This design was run with a modified .lib file in place of the original IHP SG13G2 PDK's. Gate delays, capacitances and power were changed (see the excerpt below), so these are not the results of the original IHP SG13G2. The PDK's .lef, .gds and wire RC files are unchanged.

$ cat config.mk
export PLATFORM = ihp-sg13g2
export DESIGN_NAME = reservation_station
export DESIGN_NICKNAME = d
export VERILOG_FILES = /design/src/rtl/reservation_station.sv
export SDC_FILE = /design/constraint.sdc
export NUM_CORES = 2
export LEC_CHECK = 0
export BUFFER_PORTS_ARGS = -buffer_cell sg13g2_buf_2
export CORE_MARGIN = 25
export CORE_UTILIZATION = 45
export DETAILED_ROUTE_END_ITERATION = 8
export GPL_ROUTABILITY_DRIVEN = 0
export LIB_FILES = /design/modified/sg13g2_stdcell_typ_1p20V_25C.lib
export PLACE_DENSITY = 0.67
export SYNTH_ARGS = -nofsm -noshare
export SYNTH_HDL_FRONTEND = slang
export SYNTH_SLANG_ARGS = --single-unit
$ cat constraint.sdc
create_clock -name clk -period 2.5 [get_ports clk]
set_input_delay 0.375 -clock clk [delete_from_list [all_inputs] [get_ports clk]]
set_output_delay 0.375 -clock clk [all_outputs]
set_load 0.01 [all_outputs]
$ cat src/rtl/reservation_station.sv
// reservation_station: 8-entry integer/branch station holding renamed ops until both operands are valid,
// capturing CDB/LDB broadcasts and issuing the lowest-index ready entry to the ALU each cycle.
module reservation_station #(
   parameter int RS_BIT  = 3,
   parameter int OP_W    = 6,
   parameter int DAT_W   = 32,
   parameter int ROB_BIT = 4
) (
   input  logic               clk,
   input  logic               rst,
   input  logic               en,
   input  logic               br_flag,
   input  logic               rf_en_i,
   input  logic               rf_ic_i,
   input  logic [OP_W-1:0]    rf_op_i,
   input  logic [DAT_W-1:0]   rf_imm_i,
   input  logic [ROB_BIT-1:0] rf_qj_i,
   input  logic [ROB_BIT-1:0] rf_qk_i,
   input  logic [DAT_W-1:0]   rf_vj_i,
   input  logic [DAT_W-1:0]   rf_vk_i,
   input  logic [ROB_BIT-1:0] rf_qd_i,
   input  logic [DAT_W-1:0]   rf_pc_i,
   input  logic               cdb_en_i,
   input  logic [ROB_BIT-1:0] cdb_q_i,
   input  logic [DAT_W-1:0]   cdb_v_i,
   input  logic               ldb_en_i,
   input  logic [ROB_BIT-1:0] ldb_q_i,
   input  logic [DAT_W-1:0]   ldb_v_i,
   output logic               full_o,
   output logic               alu_en_o,
   output logic               alu_ic_o,
   output logic [OP_W-1:0]    alu_op_o,
   output logic [DAT_W-1:0]   alu_vj_o,
   output logic [DAT_W-1:0]   alu_vk_o,
   output logic [DAT_W-1:0]   alu_imm_o,
   output logic [DAT_W-1:0]   alu_pc_o,
   output logic [ROB_BIT-1:0] alu_qd_o
);
   localparam int RS = 1 << RS_BIT;
   logic [RS-1:0]      busy, ic;
   logic [OP_W-1:0]    op  [RS];
   logic [DAT_W-1:0]   imm [RS];
   logic [ROB_BIT-1:0] qj  [RS];
   logic [ROB_BIT-1:0] qk  [RS];
   logic [DAT_W-1:0]   vj  [RS];
   logic [DAT_W-1:0]   vk  [RS];
   logic [ROB_BIT-1:0] qd  [RS];
   logic [DAT_W-1:0]   pc  [RS];
   logic [RS_BIT-1:0]  free_idx, rdy_idx;
   logic [RS_BIT:0]    free_cnt;
   logic               has_free, has_rdy;
   logic               cj, lj, ck, lk;
   logic [ROB_BIT-1:0] cap_qj, cap_qk;
   logic [DAT_W-1:0]   cap_vj, cap_vk;

   always_comb begin
      free_cnt = '0;
      free_idx = '0;
      rdy_idx  = '0;
      has_free = 1'b0;
      has_rdy  = 1'b0;
      for (int i = RS - 1; i >= 0; i--) begin
         if (!busy[i]) begin
            free_idx = i[RS_BIT-1:0];
            has_free = 1'b1;
            free_cnt = free_cnt + (RS_BIT+1)'(1);
         end
         if (busy[i] && qj[i] == '0 && qk[i] == '0) begin
            rdy_idx = i[RS_BIT-1:0];
            has_rdy = 1'b1;
         end
      end
   end

   // same-cycle capture for the incoming instruction; LDB takes precedence
   assign cj     = cdb_en_i && rf_qj_i != '0 && cdb_q_i == rf_qj_i;
   assign lj     = ldb_en_i && rf_qj_i != '0 && ldb_q_i == rf_qj_i;
   assign ck     = cdb_en_i && rf_qk_i != '0 && cdb_q_i == rf_qk_i;
   assign lk     = ldb_en_i && rf_qk_i != '0 && ldb_q_i == rf_qk_i;
   assign cap_qj = (cj || lj) ? '0 : rf_qj_i;
   assign cap_qk = (ck || lk) ? '0 : rf_qk_i;
   assign cap_vj = lj ? ldb_v_i : cj ? cdb_v_i : rf_vj_i;
   assign cap_vk = lk ? ldb_v_i : ck ? cdb_v_i : rf_vk_i;
   assign full_o = free_cnt < (RS_BIT+1)'(2);

   always_ff @(posedge clk) begin
      if (rst || br_flag) begin
         busy      <= '0;
         alu_en_o  <= 1'b0;
         alu_ic_o  <= 1'b0;
         alu_op_o  <= '0;
         alu_vj_o  <= '0;
         alu_vk_o  <= '0;
         alu_imm_o <= '0;
         alu_pc_o  <= '0;
         alu_qd_o  <= '0;
      end else if (en) begin
         for (int i = 0; i < RS; i++) begin
            if (busy[i]) begin
               if (cdb_en_i && cdb_q_i != '0 && qj[i] == cdb_q_i) begin
                  qj[i] <= '0;
                  vj[i] <= cdb_v_i;
               end
               if (cdb_en_i && cdb_q_i != '0 && qk[i] == cdb_q_i) begin
                  qk[i] <= '0;
                  vk[i] <= cdb_v_i;
               end
               if (ldb_en_i && ldb_q_i != '0 && qj[i] == ldb_q_i) begin
                  qj[i] <= '0;
                  vj[i] <= ldb_v_i;
               end
               if (ldb_en_i && ldb_q_i != '0 && qk[i] == ldb_q_i) begin
                  qk[i] <= '0;
                  vk[i] <= ldb_v_i;
               end
            end
         end
         alu_en_o <= has_rdy;
         if (has_rdy) begin
            busy[rdy_idx] <= 1'b0;
            alu_ic_o      <= ic[rdy_idx];
            alu_op_o      <= op[rdy_idx];
            alu_vj_o      <= vj[rdy_idx];
            alu_vk_o      <= vk[rdy_idx];
            alu_imm_o     <= imm[rdy_idx];
            alu_pc_o      <= pc[rdy_idx];
            alu_qd_o      <= qd[rdy_idx];
         end
         // the dispatching slot is still busy here, so it is never chosen for reuse
         if (rf_en_i && has_free) begin
            busy[free_idx] <= 1'b1;
            ic[free_idx]   <= rf_ic_i;
            op[free_idx]   <= rf_op_i;
            imm[free_idx]  <= rf_imm_i;
            qj[free_idx]   <= cap_qj;
            qk[free_idx]   <= cap_qk;
            vj[free_idx]   <= cap_vj;
            vk[free_idx]   <= cap_vk;
            qd[free_idx]   <= rf_qd_i;
            pc[free_idx]   <= rf_pc_i;
         end
      end else begin
         alu_en_o <= 1'b0;
      end
   end
endmodule

$ cat ihp-sg13g2_excerpts/config.mk
# From ihp-sg13g2/config.mk (excerpt)
# The design's config.mk overrides what is set with ?=.
export DONT_USE_CELLS += \
sg13g2_lgcp_1 \
sg13g2_sighold \
sg13g2_slgcp_1 \
sg13g2_dfrbp_2
export IO_PLACER_V ?= Metal2
export IO_PLACER_H ?= Metal3
export CORE_MARGIN ?= 17.5
export PLACE_DENSITY ?= 0.65
export MIN_ROUTING_LAYER    ?= Metal2
export MAX_ROUTING_LAYER    ?= Metal5
$ cat ihp-sg13g2_excerpts/tech.lef
# From ihp-sg13g2/lef/sg13g2_tech.lef (excerpt)
LAYER Metal1
  TYPE ROUTING ;
  DIRECTION HORIZONTAL ;
  PITCH 0.42 ;
  WIDTH 0.16 ;
END Metal1
LAYER Metal2
  TYPE ROUTING ;
  DIRECTION VERTICAL ;
  PITCH 0.48 ;
  WIDTH 0.20 ;
END Metal2
LAYER Metal3
  TYPE ROUTING ;
  DIRECTION HORIZONTAL ;
  PITCH 0.42 ;
  WIDTH 0.20 ;
END Metal3
LAYER Metal4
  TYPE ROUTING ;
  DIRECTION VERTICAL ;
  PITCH 0.48 ;
  WIDTH 0.20 ;
END Metal4
LAYER Metal5
  TYPE ROUTING ;
  DIRECTION HORIZONTAL ;
  PITCH 0.42 ;
  WIDTH 0.20 ;
END Metal5
# From ihp-sg13g2/lef/sg13g2_stdcell.lef (excerpt)
SITE CoreSite
  CLASS CORE ;
  SIZE 0.48 BY 3.78 ;
END CoreSite
$ cat ihp-sg13g2_excerpts/setRC.tcl
# From ihp-sg13g2/setRC.tcl (excerpt)
# Resistance in kohm and capacitance in pF, per um of wire. Final timing uses extracted values instead.
set_layer_rc -layer Metal2 -resistance 2.53519E-03 -capacitance 1.69121E-04
set_layer_rc -layer Metal3 -resistance 1.54329E-03 -capacitance 1.82832E-04
set_layer_rc -layer Metal4 -resistance 6.31424E-04 -capacitance 1.66454E-04
set_layer_rc -layer Metal5 -resistance 6.84051E-04 -capacitance 8.57431E-05
set_wire_rc -signal -resistance 2.07259E-03 -capacitance 1.73072E-04
set_wire_rc -clock -resistance 2.48603E-03 -capacitance 1.44812E-04
$ cat ihp-sg13g2_excerpts/modified/cells.lib
/* Modified .lib (not the original IHP SG13G2 values) */
/* An excerpt, not the whole library; the values are the modified ones that the flow read. It holds,
   for a selection of cell families, the type with the most total area after synthesis. Some cells
   of the worst setup path after layout are included. Delay tables are given for some arcs of that
   path, cut to the rows and columns near its slews and loads. Where several tables fit an arc's
   edges, the slowest sets its delay; tables that set no delay on this path are left out. The other
   tables are samples, cut to their first index points. Everything else is left out. */
/* /design/modified/sg13g2_stdcell_typ_1p20V_25C.lib (modified) */
library (sg13g2_stdcell_typ_1p20V_25C) {
  delay_model : table_lookup;
  capacitive_load_unit (1,pf);
  leakage_power_unit : "1pW";
  time_unit : "1ns";
  voltage_unit : "1V";
  nom_voltage : 1.2;
  power_lut_template (POWER_7x7ds1) {
    variable_1 : input_transition_time;
    variable_2 : total_output_net_capacitance;
  }
  lu_table_template (TIMING_DELAY_7x7ds1) {
    variable_1 : input_net_transition;
    variable_2 : total_output_net_capacitance;
  }
  power_lut_template (passive_POWER_7x1ds1) {
    variable_1 : input_transition_time;
  }
  cell (sg13g2_a21o_1) {
    area : 12.7008;
    pin (X) {
      direction : "output";
      function : "((A1*A2)+B1)";
      timing () {
        related_pin : "A2";
        timing_sense : positive_unate;
        timing_type : combinational;
        when : "!B1";
        cell_fall (TIMING_DELAY_7x7ds1) {
          index_1 ("0.0186, 0.0966");
          index_2 ("0.001, 0.0234");
          values ( \
            "0.131724, 0.216193", \
            "0.172663, 0.257994" \
          );
        }
      }
    }
    pin (A1) {
      direction : "input";
      capacitance : 0.00233712;
      rise_capacitance : 0.00233058;
      fall_capacitance : 0.00234366;
    }
    pin (A2) {
      direction : "input";
      capacitance : 0.00241431;
      rise_capacitance : 0.0024522;
      fall_capacitance : 0.00237642;
    }
    pin (B1) {
      direction : "input";
      capacitance : 0.0022632;
      rise_capacitance : 0.00231853;
      fall_capacitance : 0.00220789;
    }
  }
  cell (sg13g2_a22oi_1) {
    area : 10.8486;
    cell_leakage_power : 145.808;
    pin (Y) {
      direction : "output";
      function : "!((A1*A2)+(B1*B2))";
    }
    pin (A1) {
      direction : "input";
      capacitance : 0.0026691;
      rise_capacitance : 0.00264929;
      fall_capacitance : 0.00268892;
    }
    pin (A2) {
      direction : "input";
      capacitance : 0.00266229;
      rise_capacitance : 0.00270647;
      fall_capacitance : 0.00261812;
    }
    pin (B1) {
      direction : "input";
      capacitance : 0.00261257;
      rise_capacitance : 0.00273054;
      fall_capacitance : 0.0024946;
    }
    pin (B2) {
      direction : "input";
      capacitance : 0.00259324;
      rise_capacitance : 0.00264776;
      fall_capacitance : 0.00253872;
    }
  }
  cell (sg13g2_and3_1) {
    area : 12.7008;
    cell_leakage_power : 175.994;
    pin (X) {
      direction : "output";
      function : "(A*B*C)";
      timing () {
        related_pin : "A";
        timing_sense : positive_unate;
        timing_type : combinational;
        cell_rise (TIMING_DELAY_7x7ds1) {
          index_1 ("0.0186, 0.0966, 0.174");
          index_2 ("0.001, 0.0234");
          values ( \
            "0.0899004, 0.165508", \
            "0.1217, 0.197818", \
            "0.144849, 0.222502" \
          );
        }
      }
    }
    pin (A) {
      direction : "input";
      capacitance : 0.00230751;
      rise_capacitance : 0.00230103;
      fall_capacitance : 0.00231398;
    }
    pin (B) {
      direction : "input";
      capacitance : 0.00228811;
      rise_capacitance : 0.00232644;
      fall_capacitance : 0.00224978;
    }
    pin (C) {
      direction : "input";
      capacitance : 0.00229546;
      rise_capacitance : 0.00234472;
      fall_capacitance : 0.0022462;
    }
  }
  cell (sg13g2_buf_1) {
    area : 7.2576;
    pin (X) {
      direction : "output";
      function : "A";
      timing () {
        related_pin : "A";
        timing_sense : positive_unate;
        timing_type : combinational;
        cell_rise (TIMING_DELAY_7x7ds1) {
          index_1 ("0.0186, 0.0966, 0.174, 0.3294, 0.6408, 1.263");
          index_2 ("0.039, 0.0648, 0.108, 0.18");
          values ( \
            "0.114402, 0.16619, 0.252698, 0.396877", \
            "0.13887, 0.190577, 0.277217, 0.421327", \
            "0.154327, 0.206121, 0.292645, 0.436973", \
            "0.177254, 0.228814, 0.315237, 0.459425", \
            "0.210324, 0.261819, 0.347921, 0.492016", \
            "0.257906, 0.308989, 0.395208, 0.538555" \
          );
        }
      }
    }
    pin (A) {
      direction : "input";
      capacitance : 0.00258026;
      rise_capacitance : 0.00261371;
      fall_capacitance : 0.00254682;
    }
  }
  cell (sg13g2_buf_2) {
    area : 9.072;
    cell_leakage_power : 123.451;
    pin (X) {
      direction : "output";
      function : "A";
    }
    pin (A) {
      direction : "input";
      capacitance : 0.00298596;
      rise_capacitance : 0.00303582;
      fall_capacitance : 0.00293609;
    }
  }
  cell (sg13g2_dfrbpq_1) {
    area : 48.9888;
    cell_leakage_power : 408.413;
    pin (Q) {
      direction : "output";
      function : "IQ";
      timing () {
        related_pin : "CLK";
        timing_sense : non_unate;
        timing_type : rising_edge;
        cell_fall (TIMING_DELAY_7x7ds1) {
          index_1 ("0.0186, 0.0966");
          index_2 ("0.001, 0.0234");
          values ( \
            "0.174342, 0.236303", \
            "0.21684, 0.278944" \
          );
        }
      }
    }
    pin (CLK) {
      direction : "input";
      capacitance : 0.00288047;
      rise_capacitance : 0.00308812;
      fall_capacitance : 0.0026382;
      internal_power () {
        rise_power (passive_POWER_7x1ds1) {
          index_1 ("0.0186, 0.0966, 0.174");
          values ( \
            "0.00751182, 0.00724914, 0.00726709" \
          );
        }
      }
    }
    pin (D) {
      direction : "input";
      capacitance : 0.0014764;
      rise_capacitance : 0.00146591;
      fall_capacitance : 0.00148691;
    }
    pin (RESET_B) {
      direction : "input";
      capacitance : 0.00529013;
      rise_capacitance : 0.00530045;
      fall_capacitance : 0.00528152;
    }
    ff (IQ,IQN) {
      clear : "RESET_B'";
      clocked_on : "CLK";
      next_state : "D";
    }
  }
  cell (sg13g2_inv_1) {
    area : 5.4432;
    cell_leakage_power : 39.062;
    pin (Y) {
      direction : "output";
      function : "!(A)";
      timing () {
        related_pin : "A";
        timing_sense : negative_unate;
        timing_type : combinational;
        cell_rise (TIMING_DELAY_7x7ds1) {
          index_1 ("0.0186, 0.0966, 0.174");
          index_2 ("0.001, 0.0234, 0.039");
          values ( \
            "0.0203591, 0.0840479, 0.126856", \
            "0.0394351, 0.126105, 0.170619", \
            "0.0489647, 0.15942, 0.209125" \
          );
        }
      }
    }
    pin (A) {
      direction : "input";
      capacitance : 0.00240866;
      rise_capacitance : 0.00245213;
      fall_capacitance : 0.0023652;
    }
  }
  cell (sg13g2_mux2_1) {
    area : 18.144;
    cell_leakage_power : 165.047;
    pin (X) {
      direction : "output";
      function : "(!S*A0)+(S*A1)";
      timing () {
        related_pin : "S";
        timing_sense : negative_unate;
        timing_type : combinational;
        when : "(A0 * !A1)";
        cell_fall (TIMING_DELAY_7x7ds1) {
          index_1 ("0.174, 0.3294, 0.6408");
          index_2 ("0.001, 0.0234, 0.039");
          values ( \
            "0.220323, 0.295434, 0.336928", \
            "0.255111, 0.33033, 0.37171", \
            "0.305995, 0.381241, 0.422729" \
          );
        }
      }
      internal_power () {
        related_pin : "S";
        rise_power (POWER_7x7ds1) {
          index_1 ("0.0186, 0.0966, 0.174");
          index_2 ("0.001, 0.0234, 0.039");
          values ( \
            "0.00744295, 0.00775504, 0.00777759", \
            "0.00736805, 0.00766432, 0.00771221", \
            "0.00734247, 0.00758068, 0.00763119" \
          );
        }
      }
    }
    pin (A0) {
      direction : "input";
      capacitance : 0.00228005;
      rise_capacitance : 0.00231487;
      fall_capacitance : 0.00224523;
    }
    pin (A1) {
      direction : "input";
      capacitance : 0.00236538;
      rise_capacitance : 0.00240006;
      fall_capacitance : 0.0023307;
    }
    pin (S) {
      direction : "input";
      capacitance : 0.00414125;
      rise_capacitance : 0.0041792;
      fall_capacitance : 0.0041033;
    }
  }
  cell (sg13g2_nand2b_1) {
    area : 9.072;
    pin (Y) {
      direction : "output";
      function : "!(!A_N*B)";
      timing () {
        related_pin : "A_N";
        timing_sense : positive_unate;
        timing_type : combinational;
        cell_fall (TIMING_DELAY_7x7ds1) {
          index_1 ("0.0966, 0.174");
          index_2 ("0.001, 0.0234");
          values ( \
            "0.0958067, 0.193402", \
            "0.115988, 0.213884" \
          );
        }
      }
    }
    pin (A_N) {
      direction : "input";
      capacitance : 0.00217491;
      rise_capacitance : 0.00220394;
      fall_capacitance : 0.00214589;
    }
    pin (B) {
      direction : "input";
      capacitance : 0.00293461;
      rise_capacitance : 0.0030494;
      fall_capacitance : 0.00281983;
    }
  }
  cell (sg13g2_nand3_1) {
    area : 9.072;
    cell_leakage_power : 59.2857;
    pin (Y) {
      direction : "output";
      function : "!(A*B*C)";
    }
    pin (A) {
      direction : "input";
      capacitance : 0.00279338;
      rise_capacitance : 0.00282827;
      fall_capacitance : 0.00275849;
    }
    pin (B) {
      direction : "input";
      capacitance : 0.00291921;
      rise_capacitance : 0.00302146;
      fall_capacitance : 0.00281695;
    }
    pin (C) {
      direction : "input";
      capacitance : 0.00288979;
      rise_capacitance : 0.00300724;
      fall_capacitance : 0.00277235;
    }
  }
  cell (sg13g2_nor2_1) {
    area : 7.2576;
    cell_leakage_power : 102.825;
    pin (Y) {
      direction : "output";
      function : "!(A+B)";
    }
    pin (A) {
      direction : "input";
      capacitance : 0.00343597;
      rise_capacitance : 0.00340376;
      fall_capacitance : 0.00346817;
    }
    pin (B) {
      direction : "input";
      capacitance : 0.00329854;
      rise_capacitance : 0.00338183;
      fall_capacitance : 0.00321523;
    }
  }
  cell (sg13g2_nor2b_1) {
    area : 9.072;
    pin (Y) {
      direction : "output";
      function : "!(A+!B_N)";
      timing () {
        related_pin : "B_N";
        timing_sense : positive_unate;
        timing_type : combinational;
        cell_rise (TIMING_DELAY_7x7ds1) {
          index_1 ("0.0186, 0.0966, 0.174, 0.3294");
          index_2 ("0.0648, 0.108, 0.18, 0.3");
          values ( \
            "0.30454, 0.476055, 0.761332, 1.2372", \
            "0.328146, 0.499642, 0.785544, 1.26123", \
            "0.343199, 0.514803, 0.800317, 1.27674", \
            "0.365078, 0.536534, 0.822238, 1.2981" \
          );
        }
      }
    }
    pin (A) {
      direction : "input";
      capacitance : 0.00330353;
      rise_capacitance : 0.00338704;
      fall_capacitance : 0.00322003;
    }
    pin (B_N) {
      direction : "input";
      capacitance : 0.0025605;
      rise_capacitance : 0.00259463;
      fall_capacitance : 0.00252639;
    }
  }
  cell (sg13g2_o21ai_1) {
    area : 9.072;
    cell_leakage_power : 73.4512;
    pin (Y) {
      direction : "output";
      function : "!((A1+A2)*B1)";
      timing () {
        related_pin : "A2";
        timing_sense : negative_unate;
        timing_type : combinational;
        cell_fall (TIMING_DELAY_7x7ds1) {
          index_1 ("0.0186, 0.0966");
          index_2 ("0.001, 0.0234");
          values ( \
            "0.0275257, 0.0935711", \
            "0.0437959, 0.118119" \
          );
        }
      }
      internal_power () {
        related_pin : "B1";
        rise_power (POWER_7x7ds1) {
          index_1 ("0.0186, 0.0966");
          index_2 ("0.001, 0.0234");
          values ( \
            "0.00148448, 0.00193465", \
            "0.00135005, 0.00172776" \
          );
        }
      }
    }
    pin (A1) {
      direction : "input";
      capacitance : 0.00421444;
      rise_capacitance : 0.00433023;
      fall_capacitance : 0.00409865;
    }
    pin (A2) {
      direction : "input";
      capacitance : 0.00417575;
      rise_capacitance : 0.00440942;
      fall_capacitance : 0.00394207;
    }
    pin (B1) {
      direction : "input";
      capacitance : 0.00401204;
      rise_capacitance : 0.00412453;
      fall_capacitance : 0.00389955;
    }
  }
  cell (sg13g2_or2_1) {
    area : 9.072;
    cell_leakage_power : 91.916;
    pin (X) {
      direction : "output";
      function : "(A+B)";
      timing () {
        related_pin : "A";
        timing_sense : positive_unate;
        timing_type : combinational;
        cell_rise (TIMING_DELAY_7x7ds1) {
          index_1 ("0.0186, 0.0966, 0.174");
          index_2 ("0.001, 0.0234, 0.039");
          values ( \
            "0.040584, 0.0880855, 0.119357", \
            "0.0673419, 0.11522, 0.14653", \
            "0.0845978, 0.133102, 0.164382" \
          );
        }
      }
    }
    pin (A) {
      direction : "input";
      capacitance : 0.00303656;
      rise_capacitance : 0.00302494;
      fall_capacitance : 0.00304817;
    }
    pin (B) {
      direction : "input";
      capacitance : 0.00282546;
      rise_capacitance : 0.00288922;
      fall_capacitance : 0.00276168;
    }
  }
  cell (sg13g2_tiehi) {
    area : 7.2576;
    cell_leakage_power : 52.2595;
    pin (L_HI) {
      direction : "output";
      function : "1";
    }
  }
  cell (sg13g2_xor2_1) {
    area : 14.5152;
    cell_leakage_power : 164.487;
    pin (X) {
      direction : "output";
      function : "(A^B)";
      timing () {
        related_pin : "A";
        timing_sense : non_unate;
        timing_type : combinational;
        cell_rise (TIMING_DELAY_7x7ds1) {
          index_1 ("0.0186, 0.0966");
          index_2 ("0.001, 0.0234, 0.039");
          values ( \
            "0.0405211, 0.13156, 0.193913", \
            "0.0602643, 0.154399, 0.216955" \
          );
        }
      }
    }
    pin (A) {
      direction : "input";
      capacitance : 0.00689432;
      rise_capacitance : 0.00697638;
      fall_capacitance : 0.00681226;
    }
    pin (B) {
      direction : "input";
      capacitance : 0.00616273;
      rise_capacitance : 0.00626012;
      fall_capacitance : 0.00606534;
    }
  }
}
(results with the modified .lib)
* Word level (Yosys, flattened, before mapping)
Memory sizes are Yosys's and may differ from the RTL's. A register that Yosys moved wholly into a read port is not among the register bits.
Cells that the tools add are included.
** Storage, ports and cells
- Bits of input ports :: 226
- Register bits after elaboration :: 18
- Memory bits (writable) :: 1168
- Logic and storage cells :: 437
- Output and inout port bits :: 141
- Memories :: 8
** Memory list
- imm :: depth 8, bits a word 32, rd ports 1, clocked after memory_dff 1, write ports 1, RTL line 42 : logic [DAT_W-1:0] imm [RS];
- pc :: depth 8, bits a word 32, rd ports 1, clocked after memory_dff 1, write ports 1, RTL line 48 : logic [DAT_W-1:0] pc [RS];
- vj :: depth 8, bits a word 32, rd ports 1, clocked after memory_dff 1, write ports 9, RTL line 45 : logic [DAT_W-1:0] vj [RS];
- vk :: depth 8, bits a word 32, rd ports 1, clocked after memory_dff 1, write ports 9, RTL line 46 : logic [DAT_W-1:0] vk [RS];
- op :: depth 8, bits a word 6, rd ports 1, clocked after memory_dff 1, write ports 1, RTL line 41 : logic [OP_W-1:0] op [RS];
- qd :: depth 8, bits a word 4, rd ports 1, clocked after memory_dff 1, write ports 1, RTL line 47 : logic [ROB_BIT-1:0] qd [RS];
- 2 more memories
** Operators by class
- Bitwise logic cells :: 37
- Add/sub/neg operators :: 7
- Reductions and logical operators :: 87
- Eq/ne operators :: 36
- Multiplexer cells :: 253
- Magnitude comparators :: 5
** Operators with widths (count)
- $mux W32 :: 20
- $mux W1 :: 184
- $eq A4 B4 Y1 :: 36
- $mux W4 :: 25
- $logic_not A4 Y1 :: 16
- $logic_and A1 B1 Y1 :: 61
- $mux W3 :: 16
- $mux W8 :: 4
- $or A1 B1 Y1 :: 32
- $add A4 B1 Y4 const B :: 7
- $reduce_bool A4 Y1 :: 4
- $and A8 B8 Y8 :: 1
- $bwmux W8 :: 1
- $lt A3 B4 Y1 const B :: 2
- $not A8 Y8 :: 1
- $or A8 B8 Y8 :: 1
- $demux W1 S3 :: 2
- $ge A3 B1 Y1 const B :: 2
- $lt A4 B2 Y1 const B :: 1
- $bmux W1 S3 :: 1
- $logic_or A1 B1 Y1 :: 3
- $reduce_and A3 Y1 :: 1
- $not A1 Y1 :: 2
- $reduce_and A2 Y1 :: 1
- $reduce_or A2 Y1 :: 1

* Depth between registers and ports, before layout
An unclocked memory read counts as a cell.
- Depth after elaboration :: 23
- Depth in mapped cells :: 13
- Mapped depth without buffers :: 7

* Worst setup path before layout
No wires, ideal clock.
- Kind :: input-to-reg
- Start :: in cdb_q_i[0]
- End :: mem vj[0][10]
- Setup time :: 0.139 ns
- Buffers on the path :: 4
- Setup slack :: 0.859 ns
- Required time :: 2.361 ns
- Stages :: 11
- Arrival :: 1.502 ns
- Cells stage by stage :: buf_4 > xnor2_1 > nand4_1 > a21oi_1 > buf_2 > buf_4 > mux2_1 > mux2_1 > buf_2 > mux2_1 > mux2_1
** RTL lines
- start, declared :: RTL line 24 : input logic [ROB_BIT-1:0] cdb_q_i,
- end, declared :: RTL line 45

* Use of the excerpt's cells after synthesis
** Instances and area
- dfrbpq_1 :: count 1324, area of all instances 64861.2 sq um
- mux2_1 :: count 2367, area of all instances 42946.8 sq um
- o21ai_1 :: count 375, area of all instances 3402.0 sq um
- buf_2 :: count 358, area of all instances 3247.8 sq um
- a22oi_1 :: count 290, area of all instances 3146.1 sq um
- buf_1 :: count 320, area of all instances 2322.4 sq um
- nand3_1 :: count 252, area of all instances 2286.1 sq um
- xor2_1 :: count 80, area of all instances 1161.2 sq um
- or2_1 :: count 86, area of all instances 780.2 sq um
- a21o_1 :: count 50, area of all instances 635.0 sq um
- inv_1 :: count 114, area of all instances 620.5 sq um
- nand2b_1 :: count 62, area of all instances 562.5 sq um
- nor2_1 :: count 72, area of all instances 522.5 sq um
- and3_1 :: count 25, area of all instances 317.5 sq um
- nor2b_1 :: count 17, area of all instances 154.2 sq um
- tiehi :: count 1, area of all instances 7.3 sq um
- types not in the excerpt (18) :: count 947, area of all instances 12441.3 sq um
- all cells :: count 6740, area of all instances 139414.8 sq um

* Worst setup path after layout, arc by arc
Loads are pin plus wire capacitance. Wire resistance can move a delay away from a plain table lookup.
** Launch
- Kind :: reg-to-reg
- Clock arrival at the launching flip-flop :: 0.3133 ns
** Arc by arc
- dfrbpq_1 :: pins CLK -> Q, transitions rise -> fall, input wire delay 0.0000 ns, input slew 0.0187 ns, fanout 2, load capacitance 0.0092 pF, arc delay 0.1970 ns
- buf_1 :: pins A -> X, transitions fall -> fall, input wire delay 0.0001 ns, input slew 0.0417 ns, fanout 8, load capacitance 0.0490 pF, arc delay 0.1254 ns
- nand2b_1 :: pins A_N -> Y, transitions fall -> fall, input wire delay 0.0012 ns, input slew 0.1124 ns, fanout 1, load capacitance 0.0112 pF, arc delay 0.1443 ns
- a21oi_1 :: pins A2 -> Y, transitions fall -> rise, input wire delay 0.0002 ns, input slew 0.0822 ns, fanout 1, load capacitance 0.0052 pF, arc delay 0.1352 ns
- o21ai_1 :: pins A2 -> Y, transitions rise -> fall, input wire delay 0.0000 ns, input slew 0.0946 ns, fanout 2, load capacitance 0.0129 pF, arc delay 0.0828 ns
- a21o_1 :: pins A2 -> X, transitions fall -> fall, input wire delay 0.0002 ns, input slew 0.0666 ns, fanout 3, load capacitance 0.0148 pF, arc delay 0.2093 ns
- nand3_1 :: pins B -> Y, transitions fall -> rise, input wire delay 0.0003 ns, input slew 0.0813 ns, fanout 2, load capacitance 0.0120 pF, arc delay 0.0899 ns
- buf_1 :: pins A -> X, transitions rise -> rise, input wire delay 0.0001 ns, input slew 0.0731 ns, fanout 7, load capacitance 0.0572 pF, arc delay 0.1675 ns
- nor2b_1 :: pins B_N -> Y, transitions rise -> rise, input wire delay 0.0006 ns, input slew 0.1708 ns, fanout 8, load capacitance 0.1250 pF, arc delay 0.5748 ns
- buf_1 :: pins A -> X, transitions rise -> rise, input wire delay 0.0062 ns, input slew 0.7074 ns, fanout 8, load capacitance 0.0757 pF, arc delay 0.2869 ns
- mux2_1 :: pins S -> X, transitions rise -> fall, input wire delay 0.0029 ns, input slew 0.2255 ns, fanout 1, load capacitance 0.0030 pF, arc delay 0.2385 ns
** At the end point
- Arrival :: 2.5768 ns
- Required time :: 2.6675 ns
- Setup slack :: 0.0908 ns

(results with the modified .lib)
==> metrics.txt <==
# TYPE chip_impl_metric gauge
chip_impl_metric{name="vias_in_the_first_global_route",unit=""} 58813
chip_impl_metric{name="timing_max_transition_violations_final",unit=""} 0
chip_impl_metric{name="clkLatencyLatePin",unit="ns"} 0.32
chip_impl_info{name="startpoint_type",value="flop"} 1
chip_impl_info{name="outcome",value="finished with violations"} 1
chip_impl_metric{name="dr.first_iter.drc_count",unit=""} 3341
chip_impl_metric{name="fin_worst_skew",unit="ns"} 0.0166
chip_impl_metric{name="placeableCoreArea",unit="um2"} 307000
chip_impl_metric{name="start_util",unit=""} 0.455
chip_impl_metric{name="final-setup-viol-count",unit=""} 0
chip_impl_metric{name="number_of_antenna_diodes",unit=""} 0
chip_impl_metric{name="fmax",unit="GHz"} 0.415
chip_impl_info{name="unrepaired_setup_endpoints_after_global_routing",value="false"} 1
chip_impl_metric{name="synth_warnings",unit=""} 1
chip_impl_metric{name="drt-pass1-iter-count",unit=""} 5
chip_impl_metric{name="cts_resized",unit=""} 0
chip_impl_metric{name="detail-route-antenna-nets",unit=""} 0
chip_impl_metric{name="design_power_total",unit="W"} 0.0384
chip_impl_metric{name="nets",unit=""} 8985
chip_impl_metric{name="drcViolationCount",unit=""} 0
chip_impl_metric{name="cts-htree-levels",unit=""} 5
chip_impl_metric{name="number_of_antenna_violations_at_the_first_check_in_global_routing",unit=""} 3
chip_impl_metric{name="grt_start_max_net_pins",unit=""} 17
chip_impl_metric{name="share_of_synthesized_area_occupied_by_flip_flops_and_latches",unit=""} 0.465
chip_impl_metric{name="io_buffers",unit=""} 366
chip_impl_metric{name="wire_length_of_the_first_global_routing_pass",unit="mm"} 501
chip_impl_metric{name="irDropWorstVdd",unit="V"} 0.00693
chip_impl_metric{name="min_clock_period_post_route",unit="ns"} 2.41
chip_impl_metric{name="ys_ff_latch",unit=""} 1324
chip_impl_metric{name="netlist_area",unit="um2"} 139000
chip_impl_metric{name="worst_r2r_path_depth",unit=""} 10
chip_impl_metric{name="die_width",unit="um"} 607
chip_impl_metric{name="layout-area-overhead-vs-synth",unit="%"} 15.3
chip_impl_metric{name="grt_remaining_overflow",unit=""} 0
chip_impl_info{name="rr_endpoint",value="vk[2][28]"} 1
chip_impl_metric{name="max_slew.worst_pin.slew",unit="ns"} 0.708
chip_impl_metric{name="rows",unit=""} 146
chip_impl_info{name="r2r-start",value="busy[7]"} 1
chip_impl_info{name="min-delay-path-class",value="primary input to flop"} 1
chip_impl_metric{name="clkTransAtPathRegs",unit="ns"} 0.02
chip_impl_metric{name="max_cap_viol_count",unit=""} 0
chip_impl_info{name="endpoint",value="vk[2][28]"} 1
chip_impl_metric{name="post-route-period-util",unit=""} 0.964
chip_impl_metric{name="max-clock-path-buffers",unit=""} 4
chip_impl_metric{name="via_per_inst",unit=""} 6.48
chip_impl_metric{name="timing.max_slew.rel_slack",unit=""} 0.718
chip_impl_metric{name="netlist-cell-type-count",unit=""} 34
chip_impl_metric{name="post_synth_inst_count",unit=""} 6740
chip_impl_metric{name="post_cts_setup_bufs",unit=""} 0
chip_impl_metric{name="cp.arrival",unit="ns"} 2.58
chip_impl_metric{name="design.portCount",unit=""} 367
chip_impl_metric{name="routed_wirelength",unit="mm"} 352
chip_impl_metric{name="total_leakage_power",unit="nW"} 8820
chip_impl_metric{name="share_of_layout_cells_above_drive_strength_1",unit=""} 0.108
chip_impl_metric{name="setup_tns",unit="ns"} 0
chip_impl_metric{name="crit_path_max_fanout",unit=""} 8
chip_impl_metric{name="worst-r2r-setup-slack",unit="ns"} 0.09
chip_impl_metric{name="critPathRequiredTime",unit="ns"} 2.67
chip_impl_metric{name="wl_per_cell",unit="um"} 40.1
chip_impl_info{name="tritoncts",value="built"} 1
chip_impl_metric{name="die_height",unit="um"} 607
chip_impl_info{name="setup_crit_start",value="busy[7]"} 1
chip_impl_metric{name="numCtsBuffers",unit=""} 215
chip_impl_info{name="setup_crit_end_kind",value="flop"} 1
chip_impl_metric{name="vias",unit=""} 56780
chip_impl_metric{name="drv_fanout",unit=""} 1
chip_impl_metric{name="power.density",unit="nW/um2"} 239
chip_impl_metric{name="ctsHoldBuffers",unit=""} 0
chip_impl_info{name="violations",value="max-fanout violations"} 1
chip_impl_metric{name="nWellTaps",unit=""} 0
chip_impl_metric{name="hold_viol",unit=""} 0
chip_impl_metric{name="track_usage",unit=""} 0.119
chip_impl_metric{name="dp_hpwl",unit="mm"} 275
chip_impl_metric{name="tritoncts_num_sinks",unit=""} 1324
chip_impl_info{name="setup.worst_path.class",value="flop to flop"} 1
chip_impl_info{name="ys_dominant_reg_cell",value="dfrbpq_1"} 1
chip_impl_info{name="root_buf_cell",value="buf_16"} 1
chip_impl_metric{name="die_area",unit="um2"} 368000
chip_impl_metric{name="syn-mean-instance-area",unit="um2"} 20.7
[cell usage after synthesis, types with 72 or more instances]
| library cell | n | area (um2) |
|---|---|---|
| mux2_1 | 2367 | 42900 |
| dfrbpq_1 | 1324 | 64900 |
| o21ai_1 | 375 | 3400 |
| buf_2 | 358 | 3250 |
| buf_1 | 320 | 2320 |
| a22oi_1 | 290 | 3150 |
| nand3_1 | 252 | 2290 |
| nand2_1 | 229 | 1660 |
| buf_4 | 204 | 2960 |
| a221oi_1 | 130 | 1890 |
| inv_1 | 114 | 621 |
| a21oi_2 | 111 | 1610 |
| or2_1 | 86 | 780 |
| xor2_1 | 80 | 1160 |
| nor2_1 | 72 | 523 |
[metal layers]
| metal | vias up | routed length (um) | GRT usage |
|---|---|---|---|
| Metal1 | 27843 | - | - |
| Metal2 | 27181 | 174000 | 0.278 |
| Metal3 | 1714 | 161000 | 0.199 |
| Metal4 | 42 | 16000 | 0.00621 |
| Metal5 | - | 671 | 0.000600 |
[worst max-delay path, stage by stage (launching register included)]
cell,delay [ns]
dfrbpq_1,0.20
buf_1,0.13
nand2b_1,0.14
a21oi_1,0.14
o21ai_1,0.08
a21o_1,0.21
nand3_1,0.09
buf_1,0.17
nor2b_1,0.57
buf_1,0.29
mux2_1,0.24
[sequential cells by signal, indices dropped and copies added (netlist names), 32 cells and up]
register / count
alu_vk_o: 32
vj: 256
vk: 256
alu_pc_o: 32
qj: 32
alu_vj_o: 32
alu_imm_o: 32
qd: 32
pc: 256
qk: 32
op: 48
imm: 256
[how the worst min path moves through the flow]
stage                  start       endpoint  cells after the start
4_1_cts         rf_imm_i[12]     imm[5][12]                      2
2_1_floorplan       qk[0][1]       qk[0][1]                      3
6_report        rf_imm_i[12]     imm[5][12]                      2
3_5_place_dp    alu_vj_o[19]   alu_vj_o[19]                      2
3_3_place_gp   alu_imm_o[24]  alu_imm_o[24]                      2
5_1_grt         rf_imm_i[12]     imm[4][12]                      2
[cells in the final DEF (no fill, tap or decap), drive strengths merged]
master,instances
a21o,50
o21ai,375
or4,4
nand2b,62
nand4,37
xor2,80
a22oi,290
inv,114
nor2b,17
nor4,33
a21oi,161
nor3,10
dfrbpq,1324
tiehi,1324
nand2,230
xnor2,60
nand3,252
mux2,2367
and2,8
a221oi,130
or2,86
nor2,72
and3,25
and4,9
buf,1640
or3,4
[kinds of logic after synthesis]
| family | Yosys count | share of synthesized area |
|---|---|---|
| AOI/OAI and AO/OA | 1006 | 0.0799 |
| and+or+nand+nor | 849 | 0.0541 |
| xor gates and xnor gates | 140 | 0.0146 |
| other | 1 | 0.0000521 |
| buffers and inverters | 1053 | 0.0781 |
| muxes | 2367 | 0.308 |
| DFF | 1324 | 0.465 |
[through the flow]
stage | setup slack [ns] | utilization | instance area, um2 | hold slack, ns | instances
CTS | 0.0611 | 0.524 | 161000 | 0.165 | 8764
floorplan | 0.859 | - | 149000 | 0.334 | 8063
detailed placement | 0.0697 | 0.491 | 151000 | 0.331 | 8542
global route | 0.0173 | 0.524 | 161000 | 0.173 | 8764
global placement | 0.104 | 0.491 | 151000 | 0.333 | 8542
finish | 0.0908 | 0.524 | 161000 | 0.298 | 8764
[layout make-up]
| type | instances | area [um2] |
|---|---|---|
| timing repair buffer | 1418 | 12000 |
| clock buffer | 222 | 10000 |
| tie | 1324 | 9610 |
| inverter | 114 | 621 |
| multi-input combinational | 4362 | 63700 |
| sequential | 1324 | 64900 |
| fill | 16534 | 146000 |
[power by group]
part / switching, W / internal [W] / total, W
registers: 0.000305 / 0.0203 / 0.0206
clock network: 0.00718 / 0.00853 / 0.0157
logic: 0.00127 / 0.000840 / 0.00211
total: 0.00875 / 0.0296 / 0.0384
Power figures use the tool's default switching activity.
